<file path="src/rtl/mem_arbiter.sv">
// -----------------------------------------------------------------------------
// mem_arbiter
//
// Shares one burst-oriented memory port between an I-cache (refill only) and a
// D-cache (refill or write-back). A request is granted in IDLE, the burst
// command is held in CMD until memory accepts it, LINE_WORDS data beats are
// counted in BEAT, and a one-cycle done pulse goes to the owner in DONE. When
// both caches ask at once, the one that was not granted last time wins.
//
// Ports
//   clk, rst_n                       core clock, synchronous active-low reset
//   ic_req_valid, ic_req_addr        I-cache line refill request
//   dc_req_valid, dc_req_we,
//   dc_req_addr, dc_wdata            D-cache request and write-back word
//   mem_req_valid/ready/addr/we      burst command handshake to memory
//   mem_beat_valid, mem_rdata        one data beat per cycle from memory
//   mem_wdata                        write-back word to memory
//   beat_idx                         word index within the current line
//   ic_rsp_valid, dc_rsp_valid,
//   rsp_data                         read beats routed to the owning cache
//   ic_done, dc_done                 one-cycle burst-complete pulse
//   ic_busy, dc_busy                 requester currently owns the port
// -----------------------------------------------------------------------------
module mem_arbiter #(
    parameter  int LINE_WORDS = 4,
    parameter  int ADDR_W     = 32,
    localparam int IDX_W      = $clog2(LINE_WORDS)
) (
    input  logic              clk,
    input  logic              rst_n,
    input  logic              ic_req_valid,
    input  logic [ADDR_W-1:0] ic_req_addr,
    input  logic              dc_req_valid,
    input  logic              dc_req_we,
    input  logic [ADDR_W-1:0] dc_req_addr,
    input  logic [31:0]       dc_wdata,
    output logic              mem_req_valid,
    input  logic              mem_req_ready,
    output logic [ADDR_W-1:0] mem_req_addr,
    output logic              mem_req_we,
    input  logic              mem_beat_valid,
    input  logic [31:0]       mem_rdata,
    output logic [31:0]       mem_wdata,
    output logic [IDX_W-1:0]  beat_idx,
    output logic              ic_rsp_valid,
    output logic              dc_rsp_valid,
    output logic [31:0]       rsp_data,
    output logic              ic_done,
    output logic              dc_done,
    output logic              ic_busy,
    output logic              dc_busy
);

    typedef enum logic [1:0] {
        S_IDLE,
        S_CMD,
        S_BEAT,
        S_DONE
    } state_t;

    typedef enum logic {
        OWN_IC,
        OWN_DC
    } owner_t;

    localparam logic [IDX_W-1:0] LAST_IDX = IDX_W'(LINE_WORDS - 1);

    state_t            state;
    owner_t            owner;
    owner_t            last_grant;
    logic [ADDR_W-1:0] addr_q;
    logic              we_q;
    logic [IDX_W-1:0]  idx_q;
    logic              grant_dc;

    // D-cache wins if it is alone, or if both ask and the I-cache went last.
    assign grant_dc = dc_req_valid && (!ic_req_valid || last_grant == OWN_IC);

    // NOTE: state registers use non-blocking assignments so every register in
    // this block samples pre-edge values; the reset branch is inside the
    // clocked block because reset is synchronous here.
    always_ff @(posedge clk) begin
        if (!rst_n) begin
            state      <= S_IDLE;
            owner      <= OWN_IC;
            last_grant <= OWN_IC;
            addr_q     <= '0;
            we_q       <= 1'b0;
            idx_q      <= '0;
        end else begin
            case (state)
                S_IDLE: begin
                    if (ic_req_valid || dc_req_valid) begin
                        if (grant_dc) begin
                            owner  <= OWN_DC;
                            addr_q <= dc_req_addr;
                            we_q   <= dc_req_we;
                        end else begin
                            owner  <= OWN_IC;
                            addr_q <= ic_req_addr;
                            we_q   <= 1'b0;   // I-cache only ever refills
                        end
                        state <= S_CMD;
                    end
                end
                S_CMD: begin
                    if (mem_req_ready) begin
                        idx_q <= '0;
                        state <= S_BEAT;
                    end
                end
                S_BEAT: begin
                    // Stalled beats hold everything; there is no timeout.
                    if (mem_beat_valid) begin
                        idx_q <= idx_q + IDX_W'(1);   // wraps to 0 after the last word
                        if (idx_q == LAST_IDX) begin
                            state <= S_DONE;
                        end
                    end
                end
                S_DONE: begin
                    last_grant <= owner;
                    state      <= S_IDLE;
                end
                default: state <= S_IDLE;
            endcase
        end
    end

    // Outputs are decodes of registered state; only the data paths and the
    // per-beat valids pass memory/cache inputs straight through.
    logic in_beat;
    logic rd_beat;

    assign in_beat       = (state == S_BEAT);
    assign rd_beat       = in_beat && !we_q;

    assign mem_req_valid = (state == S_CMD);
    assign mem_req_addr  = addr_q;
    assign mem_req_we    = we_q;
    assign beat_idx      = idx_q;

    assign mem_wdata     = (in_beat && we_q) ? dc_wdata  : 32'h0;
    assign rsp_data      = rd_beat           ? mem_rdata : 32'h0;
    assign ic_rsp_valid  = rd_beat && mem_beat_valid && (owner == OWN_IC);
    assign dc_rsp_valid  = rd_beat && mem_beat_valid && (owner == OWN_DC);

    assign ic_done       = (state == S_DONE) && (owner == OWN_IC);
    assign dc_done       = (state == S_DONE) && (owner == OWN_DC);
    assign ic_busy       = (state != S_IDLE) && (owner == OWN_IC);
    assign dc_busy       = (state != S_IDLE) && (owner == OWN_DC);

`ifdef SIMULATION
    // ASCII tag naming the burst that completes this cycle, for stats scraping.
    logic [8*12-1:0] stats_event;

    always_comb begin
        stats_event = '0;
        if (state == S_DONE) begin
            stats_event = (owner == OWN_IC) ? "mem_ic_burst" : "mem_dc_burst";
        end
    end
`endif

endmodule

</file>
<file path="config.mk">
export PLATFORM = ihp-sg13g2
export DESIGN_NAME = mem_arbiter
export DESIGN_NICKNAME = d
export VERILOG_FILES = /design/src/rtl/mem_arbiter.sv
export SDC_FILE = /design/constraint.sdc
export NUM_CORES = 1
export LEC_CHECK = 0
export ABC_AREA = 1
export BUFFER_PORTS_ARGS = -buffer_cell sg13g2_buf_2
export CAP_MARGIN = 20
export CORE_MARGIN = 20
export CORE_UTILIZATION = 34
export CTS_BUF_LIST = sg13g2_buf_4
export DETAILED_ROUTE_END_ITERATION = 6
export MAX_ROUTING_LAYER = Metal4
export PLACE_DENSITY = 0.79
export SLEW_MARGIN = 15
export SYNTH_ARGS = -nofsm -noshare
export SYNTH_HDL_FRONTEND = slang
export SYNTH_SLANG_ARGS = --single-unit
</file>
<file path="constraint.sdc">
create_clock -name clk -period 1.83 [get_ports clk]
set_clock_uncertainty 0.15 [all_clocks]
set_input_delay 0 -clock clk [delete_from_list [all_inputs] [get_ports clk]]
set_output_delay 0 -clock clk [all_outputs]
set_load 0.01 [all_outputs]
</file>
==> impl_results.md, run 1 <==
- Status: completed
- Hold crit path type: in -> reg
- Die Span X: 156.1 um
- Total track usage: 0.1386
- Max-fanout violation count: 0
- H-tree lvl count: 3
- Top sig layer: Metal4
- Hold Slack: 0.03263 ns
- R2R cell count: 8
- Syn. warnings: 1
- Setup TNS Final: 0 ns
- Design Area, Final: 8245 um^2
- CTS tree: built
- Final hold viol count: 0
- First-pass detailed-route iteration total: 4
- Fmax achieved: 589.8 MHz
- Core area: 12680 um^2
- Max incr delay on CP: 0.38 ns
- Avg Synthesized Cell Area: 14.22 um^2
- Initial antenna violation count: 0
- Min-Delay Path Depth: 6
- Clk sink count: 39
- RSZ-0062 raised after global routing: false
- Max VDD drop: 7423 uV
- Gr ovfl total: 0
- Clock edge transition at the registers on the reported setup and hold paths: 0.04 ns
- Initial drt markers: 208
- Min cycle time layout: 1.696 ns
- Routed vias: 3399
- Buffers added on ports: 240
- Final Max Tran Viols: 0
- CP Cell Sequence: nand2_1 -> nand2_2 -> buf_1 -> buf_1 -> buf_2 -> a21oi_1 -> a21oi_1 -> dlygate4sd3_1
- Detail-routed via count per cell: 4.877
- Largest delay share family, worst path: buffers and inverters
- Worst-Skew Late Latency: 0.22 ns
- Share of cells above drive strength 1: 0.3773
- Pin count of the biggest net entering global routing: 9
- Metal3 WL: 9.369 mm
- # diodes: 0
- Well Taps: 0
- Placed Area: 6857 um^2
- CP required: 1.78 ns
- Max Fanout on Critical Path: 8
- Final net count: 833
- Routed WL per cell: 26.95 um
- Synth top area share: 0.4172
- Initial Util: 0.3611
- Startpoint types: flip-flop
- Std cell rows: 29
- Metal4 WL: 569 um
- Top post-synthesis cells by area: dfrbpq_1 (42%), a21oi_1 (13%), nor2b_1 (13%)
- Detailed Place HPWL: 15.17 mm
- Final Util: 0.6502
- Die Y: 156.1 um
- Final setup violation count: 0
- Post-synthesis sequential area ratio: 0.4172
- Critical-path top delay cell: dlygate4sd3_1
- Io pins: 241
- DRT Wirelength: 18.78 mm
- Period utilisation layout: 0.9266
- Clock Path Buffers: 2
- Die Area: 24350 um^2
- Max_cap viols: 0
- Crit path kind: reg -> reg
- CTS Buf Count: 9
- DRC viols: 0
- Sum of buffers and inverters on the critical path: 4
- Post-Synthesis Cell Area: 4580 um^2
- Root Buffer: buf_4
- CP Depth: 8
- Count of different cell masters after synthesis: 23
- Synth-to-Final Area Change: 80.03%
- Worst-margin pin slew: 0.1982 ns
- Max-slew headroom: 0.9209
- Cell taking the most area after synthesis: dfrbpq_1
- WL Metal2: 8.845 mm
- Yosys reg bits: 39
- Crit. End Element: flip-flop
- Final Wtd Congestion: 0.7847
- Global-route wire length before repair: 26.17 mm
- ANT nets after route: 0
- Vias in the first global route: 3378
- Leakage: 349.9 nW
- Post-Syn Instances: 322
- Critical path arrival: 1.65 ns
- PwrDens: 477.4 nW/um^2
## Yosys cell counts (all sizes together)
master,n
a21oi,67
a22oi,1
buf,24
dfrbpq,39
inv,14
nand2,50
nand2b,1
nand3,3
nor2,16
nor2b,66
nor3,8
o21ai,32
tiehi,1
## placed cells by master, fill, tap and decap left out, types with 2 or more instances in the layout
master	n
o21ai_1	32
nor3_1	7
buf_4	9
a21oi_1	67
inv_1	11
buf_2	243
nand2_1	47
dlygate4sd3_1	74
dfrbpq_1	39
inv_4	2
nor2_2	2
tiehi	39
buf_1	33
nand3_1	3
nand2_2	3
nor2_1	14
nor2b_1	66
## kinds of logic after synthesis
group,share of synthesized area
flops,0.4172
other cells,0.001585
compound gates,0.1985
buf+inv,0.1181
simple gates,0.2647
## worst min-delay path, stage by stage
cell     delay, ns
buf_2         0.06
nand2_1       0.06
nand2_2       0.10
nor2_1        0.08
a21oi_1       0.05
nor2_1        0.03
## power breakdown
group	internal [mW]	switching, mW
combinational	0.973	0.923
sequential	1.54	0.121
clock	0.182	0.198
total	2.69	1.24
## per-stage QoR
| stage | setup slack [ns] | std cells | power (mW) |
|---|---|---|---|
| 6_report | 0.1344 | 697 | 3.936 |
| 3_5_place_dp | 0.4083 | 610 | 3.155 |
| 2_1_floorplan | 0.8357 | 360 | 2.714 |
| 3_3_place_gp | 0.4901 | 610 | 3.117 |
| 5_1_grt | 0.001356 | 697 | 4.178 |
| 4_1_cts | 0.01732 | 694 | 3.892 |
## sequential cells by signal (all words and copies together), names as in the netlist
signal,flops
beat_idx,2
last_grant,1
mem_req_addr,32
mem_req_we,1
owner,1
state,2
## path summary, 6_finish.rpt
path | end | slack, ns | start
max | mem_req_addr[8] | 0.13 | last_grant
min | owner | 0.03 | ic_req_valid
max reg2reg | mem_req_addr[8] | 0.13 | last_grant
min reg2reg | last_grant | 0.18 | last_grant
## routing by layer
metal   up-vias  GRT usage
Metal1     1794          -
Metal2     1509     0.2447
Metal3       96     0.1634
Metal4        0          0
Metal5        -          -
## repair_timing
| action | 4_1_cts | 5_1_grt |
|---|---|---|
| resized for setup | 0 | 3 |
| setup buffers | 0 | 3 |
| endpoints found under the setup margin | 0 | 21 |
| endpoints found under the hold margin | 38 | 0 |
| hold buffers | 74 | 0 |
## layout make-up
| type | instances | area, um^2 |
|---|---|---|
| Multi-Input combinational cell | 244 | 2121 |
| Timing Repair Buffer | 351 | 3676 |
| Tie cell | 39 | 283.0 |
| Inverter | 14 | 117.9 |
| Clock inverter | 1 | 5.443 |
| Sequential cell | 39 | 1911 |
| Clock buffer | 9 | 130.6 |
| Fill cell | 658 | 4436 |
(Power assumes the default switching activity.)
==> inputs of run 2 (changes only) <==
--- a/config.mk
+++ b/config.mk
@@ -8,12 +8,12 @@
 export ABC_AREA = 1
 export BUFFER_PORTS_ARGS = -buffer_cell sg13g2_buf_2
 export CAP_MARGIN = 20
-export CORE_MARGIN = 20
-export CORE_UTILIZATION = 34
+export CORE_UTILIZATION = 40
 export CTS_BUF_LIST = sg13g2_buf_4
 export DETAILED_ROUTE_END_ITERATION = 6
 export MAX_ROUTING_LAYER = Metal4
-export PLACE_DENSITY = 0.79
+export PLACE_DENSITY = 0.89
+export RECOVER_POWER = 25
 export SLEW_MARGIN = 15
 export SYNTH_ARGS = -nofsm -noshare
 export SYNTH_HDL_FRONTEND = slang
==> run 2 against run 1 <==
Cell count shrank 0.57%. Critical endpoint is now mem_req_addr[6]. Via count grew 5.0%. Utilization rose by 9.4 points. Total power is 1.1% lower.
==> impl_results.md, run 2 (same netlist as run 1, synthesis figures left out) <==
- Status: completed
- PwrDens: 480.9 nW/um^2
- # diodes: 0
- Sw power: 1.273 mW
- Metal3 WL: 9.214 mm
- Worst-margin pin slew: 0.1904 ns
- Max-fanout violation count: 0
- Clock network power share: 0.098
- Buffers added on ports: 240
- Final Wtd Congestion: 0.7896
- Core area: 10880 um^2
- Leakage: 240.5 nW
- Die Y: 142 um
- Max_cap viols: 0
- Sum of buffers and inverters on the critical path: 4
- Vias in the first global route: 3534
- Initial antenna violation count: 0
- Root Buffer: buf_4
- Die Area: 20160 um^2
- CP Cell Sequence: nor2_2 -> nand2_2 -> buf_1 -> inv_16 -> buf_1 -> o21ai_1 -> a21oi_1 -> dlygate4sd3_1
- RSZ-0062 raised after global routing: false
- Max-slew headroom: 0.9241
- Io pins: 241
- Hold crit path type: in -> reg
- Metal4 WL: 1.118 mm
- Synth-to-Final Area Change: 76.66%
- Global-route wire length before repair: 27.07 mm
- DRC viols: 0
- Final setup violation count: 0
- CP dominant cell by count: buf_1
- Crit. End Element: flip-flop
- Std cell rows: 27
- Gr ovfl total: 0
- Clock Path Buffers: 2
- Storage cell area: 1911 um^2
- Internal: 2.618 mW
- Max incr delay on CP: 0.37 ns
- Max VDD drop: 6070 uV
- Most common cell after layout, fill and taps aside: buf_2
- Routed WL per cell: 27.94 um
- Detailed Place HPWL: 14.48 mm
- CTS Buf Count: 9
- Placed cell count: 608
- Most frequent cells in the layout: buf_2 (206), buf_1 (71), dlygate4sd3_1 (70)
- Pin count of the biggest net entering global routing: 9
- Critical path arrival: 1.67 ns
- Top sig layer: Metal4
- Startpoint types: flip-flop
- Switching share of total power: 0.3271
- H-tree lvl count: 3
- Critical-path top delay cell: dlygate4sd3_1
- Fillers: 528
- Clock edge transition at the registers on the reported setup and hold paths: 0.04 ns
- Fmax achieved: 585.1 MHz
- Clk sink count: 39
- CP required: 1.79 ns
- Final Max Tran Viols: 0
- Initial Util: 0.4211
- WL Metal2: 9.029 mm
- Power share of the combinational group: 0.474
- Routed vias: 3570
- Die Span X: 142 um
- Multi-input logic area: 2121 um^2
- Initial drt markers: 344
- Largest delay share family, worst path: buffers and inverters
- CTS tree: built
- Share of cells above drive strength 1: 0.3232
- Non-Filler Instances: 693
- Final hold viol count: 0
- Total track usage: 0.1739
- Min cycle time layout: 1.709 ns
- Period utilisation layout: 0.9340
- Final net count: 829
- Well Taps: 0
- Max reg flops: 32
- Setup TNS Final: 0 ns
- First-pass detailed-route iteration total: 4
- Max Fanout on Critical Path: 7
- Flop pwr share: 0.428
- Crit path kind: reg -> reg
- Detail-routed via count per cell: 5.152
- ANT nets after route: 0
- Worst-Skew Late Latency: 0.23 ns
- DRT Wirelength: 19.36 mm
## run 2: cell type report
| class | count | share of cell area |
|---|---|---|
| repair buffers | 347 | 0.4360 |
| multi-input cells | 244 | 0.2622 |
| flip-flops and latches | 39 | 0.2362 |
| tie cells | 39 | 0.03499 |
| clock buffers | 9 | 0.01615 |
| inverters | 14 | 0.01390 |
| clock inverters | 1 | 0.0006728 |
## run 2: tightest hold or removal path, cell delays in order
cell and delay (ns):
buf_2 0.06, nor2_1 0.06, nor2_1 0.07, nand2_1 0.06, nand2_1 0.05, nor2b_1 0.07
## run 2: repair_timing
item,in CTS,in global routing
resized for setup,0,1
hold buffers,70,0
setup buffers,0,5
hold endpoints to repair,39,0
setup endpoints to repair,0,13
## run 2: final timing paths
kind,to,startpoint,slack (ns),cells after the start
worst max-delay path,mem_req_addr[6],state[0],0.12,8
worst min-delay path,state[1],mem_req_ready,0.02,6
worst max register to register,mem_req_addr[6],state[0],0.12,8
worst min register to register,last_grant,last_grant,0.16,2
## run 2: power by group through the flow
| stage | Sequential [mW] | Combinational, mW | Clock (mW) |
|---|---|---|---|
| 3_5_place_dp | 1.68 | 1.46 | 0 |
| 2_1_floorplan | 1.70 | 1.01 | 0 |
| 6_report | 1.67 | 1.84 | 0.382 |
| 3_3_place_gp | 1.67 | 1.42 | 0 |
| 5_1_grt | 1.69 | 2.02 | 0.425 |
| 4_1_cts | 1.67 | 1.81 | 0.380 |
## run 2: per-layer routing
layer	track usage	vias up
Metal5	-	-
Metal4	0.001615	0
Metal3	0.1996	179
Metal2	0.3129	1599
Metal1	-	1792
## run 2: stage by stage
step / hold slack, ns / instance area, um^2 / utilization / worst slack (ns) / total power, mW
detailed placement: 0.02391 / 6842 / 0.6291 / 0.4275 / 3.137
CTS: 0.01488 / 8121 / 0.7467 / 0.02887 / 3.858
finish: 0.01858 / 8090 / 0.7439 / 0.1208 / 3.891
global placement: 0.02412 / 6842 / 0.6291 / 0.4981 / 3.088
global route: 0.04498 / 8090 / 0.7439 / 0.02484 / 4.128
floorplan: -0.07746 / 4855 / - / 0.8357 / 2.714
==> inputs of run 3 (changes only) <==
--- a/config.mk
+++ b/config.mk
@@ -5,14 +5,14 @@
 export SDC_FILE = /design/constraint.sdc
 export NUM_CORES = 1
 export LEC_CHECK = 0
-export ABC_AREA = 1
+export ABC_AREA = 0
 export BUFFER_PORTS_ARGS = -buffer_cell sg13g2_buf_2
 export CAP_MARGIN = 20
 export CORE_UTILIZATION = 40
 export CTS_BUF_LIST = sg13g2_buf_4
 export DETAILED_ROUTE_END_ITERATION = 6
 export MAX_ROUTING_LAYER = Metal4
-export PLACE_DENSITY = 0.89
+export PLACE_DENSITY = 0.86
 export RECOVER_POWER = 25
 export SLEW_MARGIN = 15
 export SYNTH_ARGS = -nofsm -noshare
==> run 3 against run 2 <==
Total power down 41%. Routed wire length increased by 2.7%. Synthesized cell count increased by 7.8%. Critical path type unchanged. Via count grew 11%.
==> impl_results.md, run 3 <==
- Status: completed
- Metal4 WL: 1.222 mm
- Post-Synthesis Cell Area: 5157 um^2
- DRC viols: 0
- Global-route wire length before repair: 29.28 mm
- Syn. warnings: 1
- Post-synthesis compound-gate area fraction: 0.2614
- Design Area, Final: 8689 um^2
- Die Span X: 148.5 um
- CP required: 1.79 ns
- Vias in the first global route: 4043
- Synth top area share: 0.3705
- CP dominant cell by count: buf_1
- Crit path kind: reg -> reg
- Max reg flops: 32
- Count of different cell masters after synthesis: 27
- Detail-routed via count per cell: 5.517
- Min cycle time layout: 1.753 ns
- Non-Filler Instances: 721
- H-tree lvl count: 3
- Initial drt markers: 405
- Most frequent cells in the layout: buf_2 (207), and2_1 (98), buf_1 (86)
- Final net count: 857
- Max-slew headroom: 0.9190
- Hold crit path type: in -> reg
- Metal3 WL: 7.137 mm
- Top post-synthesis cells by area: dfrbpq_1 (37%), a221oi_1 (18%), and2_1 (17%)
- Placed Area: 7435 um^2
- Well Taps: 0
- Die Area: 22060 um^2
- Io pins: 241
- Critical-path top delay cell: dlygate4sd3_1
- WL Metal2: 11.52 mm
- Core area: 12420 um^2
- Initial antenna violation count: 0
- CP Cell Sequence: nor2_2 -> nand2_2 -> buf_1 -> buf_1 -> a221oi_1 -> dlygate4sd3_1
- Post CTS Setup Buffer Count: 0
- Total track usage: 0.1648
- Startpoint types: flip-flop
- Pre-CTS setup slack: 0.4998 ns
- Max incr delay on CP: 0.42 ns
- CTS Buf Count: 9
- Worst-margin pin slew: 0.2031 ns
- Avg Synthesized Cell Area: 14.86 um^2
- Synth top cells by count: and2_1 (99), a221oi_1 (65), dfrbpq_1 (39)
- Initial Util: 0.4153
- Root Buffer: buf_4
- ANT nets after route: 0
- Max VDD drop: 4664 uV
- Die Y: 148.5 um
- Final setup violation count: 0
- Post-Syn Instances: 347
- PwrDens: 266.1 nW/um^2
- RSZ-0062 raised after global routing: true
- Crit. End Element: flip-flop
- Worst setup margin: 0.07688 ns
- Gr ovfl total: 0
- Hold Slack: 0.005876 ns
- Period utilisation layout: 0.9580
- Placed cell count: 639
- Final Wtd Congestion: 0.7761
- Leakage: 299.4 nW
- Clk sink count: 39
- Post-synthesis sequential area ratio: 0.3705
- Detailed Place HPWL: 15.66 mm
- Simple-Gate Fraction of Synth Area: 0.2182
- Synth-to-Final Area Change: 68.51%
- Cell taking the most area after synthesis: dfrbpq_1
- Max_cap viols: 0
- Fraction of synthesized cell area in xor and xnor cells: 0
- # diodes: 0
- Final Max Tran Viols: 0
- Top-count cell post-synth: and2_1
- Max Fanout on Critical Path: 8
- Multiplexer area fraction after synthesis: 0
- Top_reg_cell synth: dfrbpq_1
- Worst-Skew Late Latency: 0.23 ns
- Std cell rows: 29
- Max-fanout violation count: 0
- Fmax achieved: 570.4 MHz
- Share of cells above drive strength 1: 0.3107
- Fillers: 638
- Clock edge transition at the registers on the reported setup and hold paths: 0.04 ns
- Critical path arrival: 1.71 ns
- Largest delay share family, worst path: buffers and inverters
- Final hold viol count: 0
- Pin count of the biggest net entering global routing: 9
- First-pass detailed-route iteration total: 4
- Buffers added on ports: 240
- Most common cell after layout, fill and taps aside: buf_2
- Routed WL per cell: 27.57 um
- Largest family of logic cells by synthesized area: compound AO/OA/AOI/OAI gates
- Yosys reg bits: 39
- Sum of buffers and inverters on the critical path: 3
- Clock Path Buffers: 2
- Routed vias: 3978
- DRT Wirelength: 19.88 mm
- CTS tree: built
run 3: cell count changes after synthesis, moves of 8 or more:
cell      delta
nor2_1       -8
a21oi_1     -60
inv_1       +26
nand2_1     -46
buf_1       +10
nor2b_1     -65
a221oi_1    +65
and2_1      +99
run 3: cell families after synthesis:
| group | Yosys count |
|---|---|
| compound gates | 109 |
| buf+inv | 76 |
| flops | 39 |
| other cells | 1 |
| simple gates | 122 |
run 3: area by class of cell:
cell class                      instances  area, um^2  area share
Timing Repair Buffer                  365        3678      0.4233
Multi-Input combinational cell        231        2475      0.2848
Sequential cell                        39        1911      0.2199
Tie cell                               39       283.0     0.03257
Inverter                               37       206.8     0.02380
Clock buffer                            9       130.6     0.01503
Clock inverter                          1       5.443   0.0006264
run 3: worst min-delay path, cell delays in order:
cell	delay, ns
buf_2	0.06
and2_1	0.08
a221oi_1	0.12
a221oi_1	0.08
run 3: through the flow:
stage | power, mW | util | setup TNS, ns
global route | 2.415 | 0.6997 | -0.007593
detailed placement | 1.801 | 0.5988 | 0
CTS | 2.318 | 0.7044 | 0
floorplan | 1.569 | - | 0
global placement | 1.782 | 0.5988 | 0
finish | 2.312 | 0.6997 | 0
run 3: power breakdown:
group	switching, mW	total (mW)	internal (mW)
clock network	0.202	0.384	0.182
logic	0.277	0.623	0.346
registers	0.0398	1.31	1.27
run 3: worst paths after layout:
check | startpoint | endpoint | slack, ns | depth (start not counted)
min | dc_req_addr[24] | mem_req_addr[24] | 0.006 | 4
max | state[0] | mem_req_addr[13] | 0.08 | 6
min reg2reg | mem_req_addr[24] | mem_req_addr[24] | 0.17 | 2
max reg2reg | state[0] | mem_req_addr[13] | 0.08 | 6
run 3: layer usage:
metal	up-vias	global-route usage	part of all wire
Metal5	-	-	0
Metal4	0	0.01167	0.061
Metal3	200	0.1563	0.36
Metal2	1811	0.3290	0.58
Metal1	1967	-	-
run 3: repair_timing:
item,CTS,global route
hold endpoints to repair,39,0
hold buffers,72,0
setup endpoints to repair,0,10
gates resized for setup,0,3
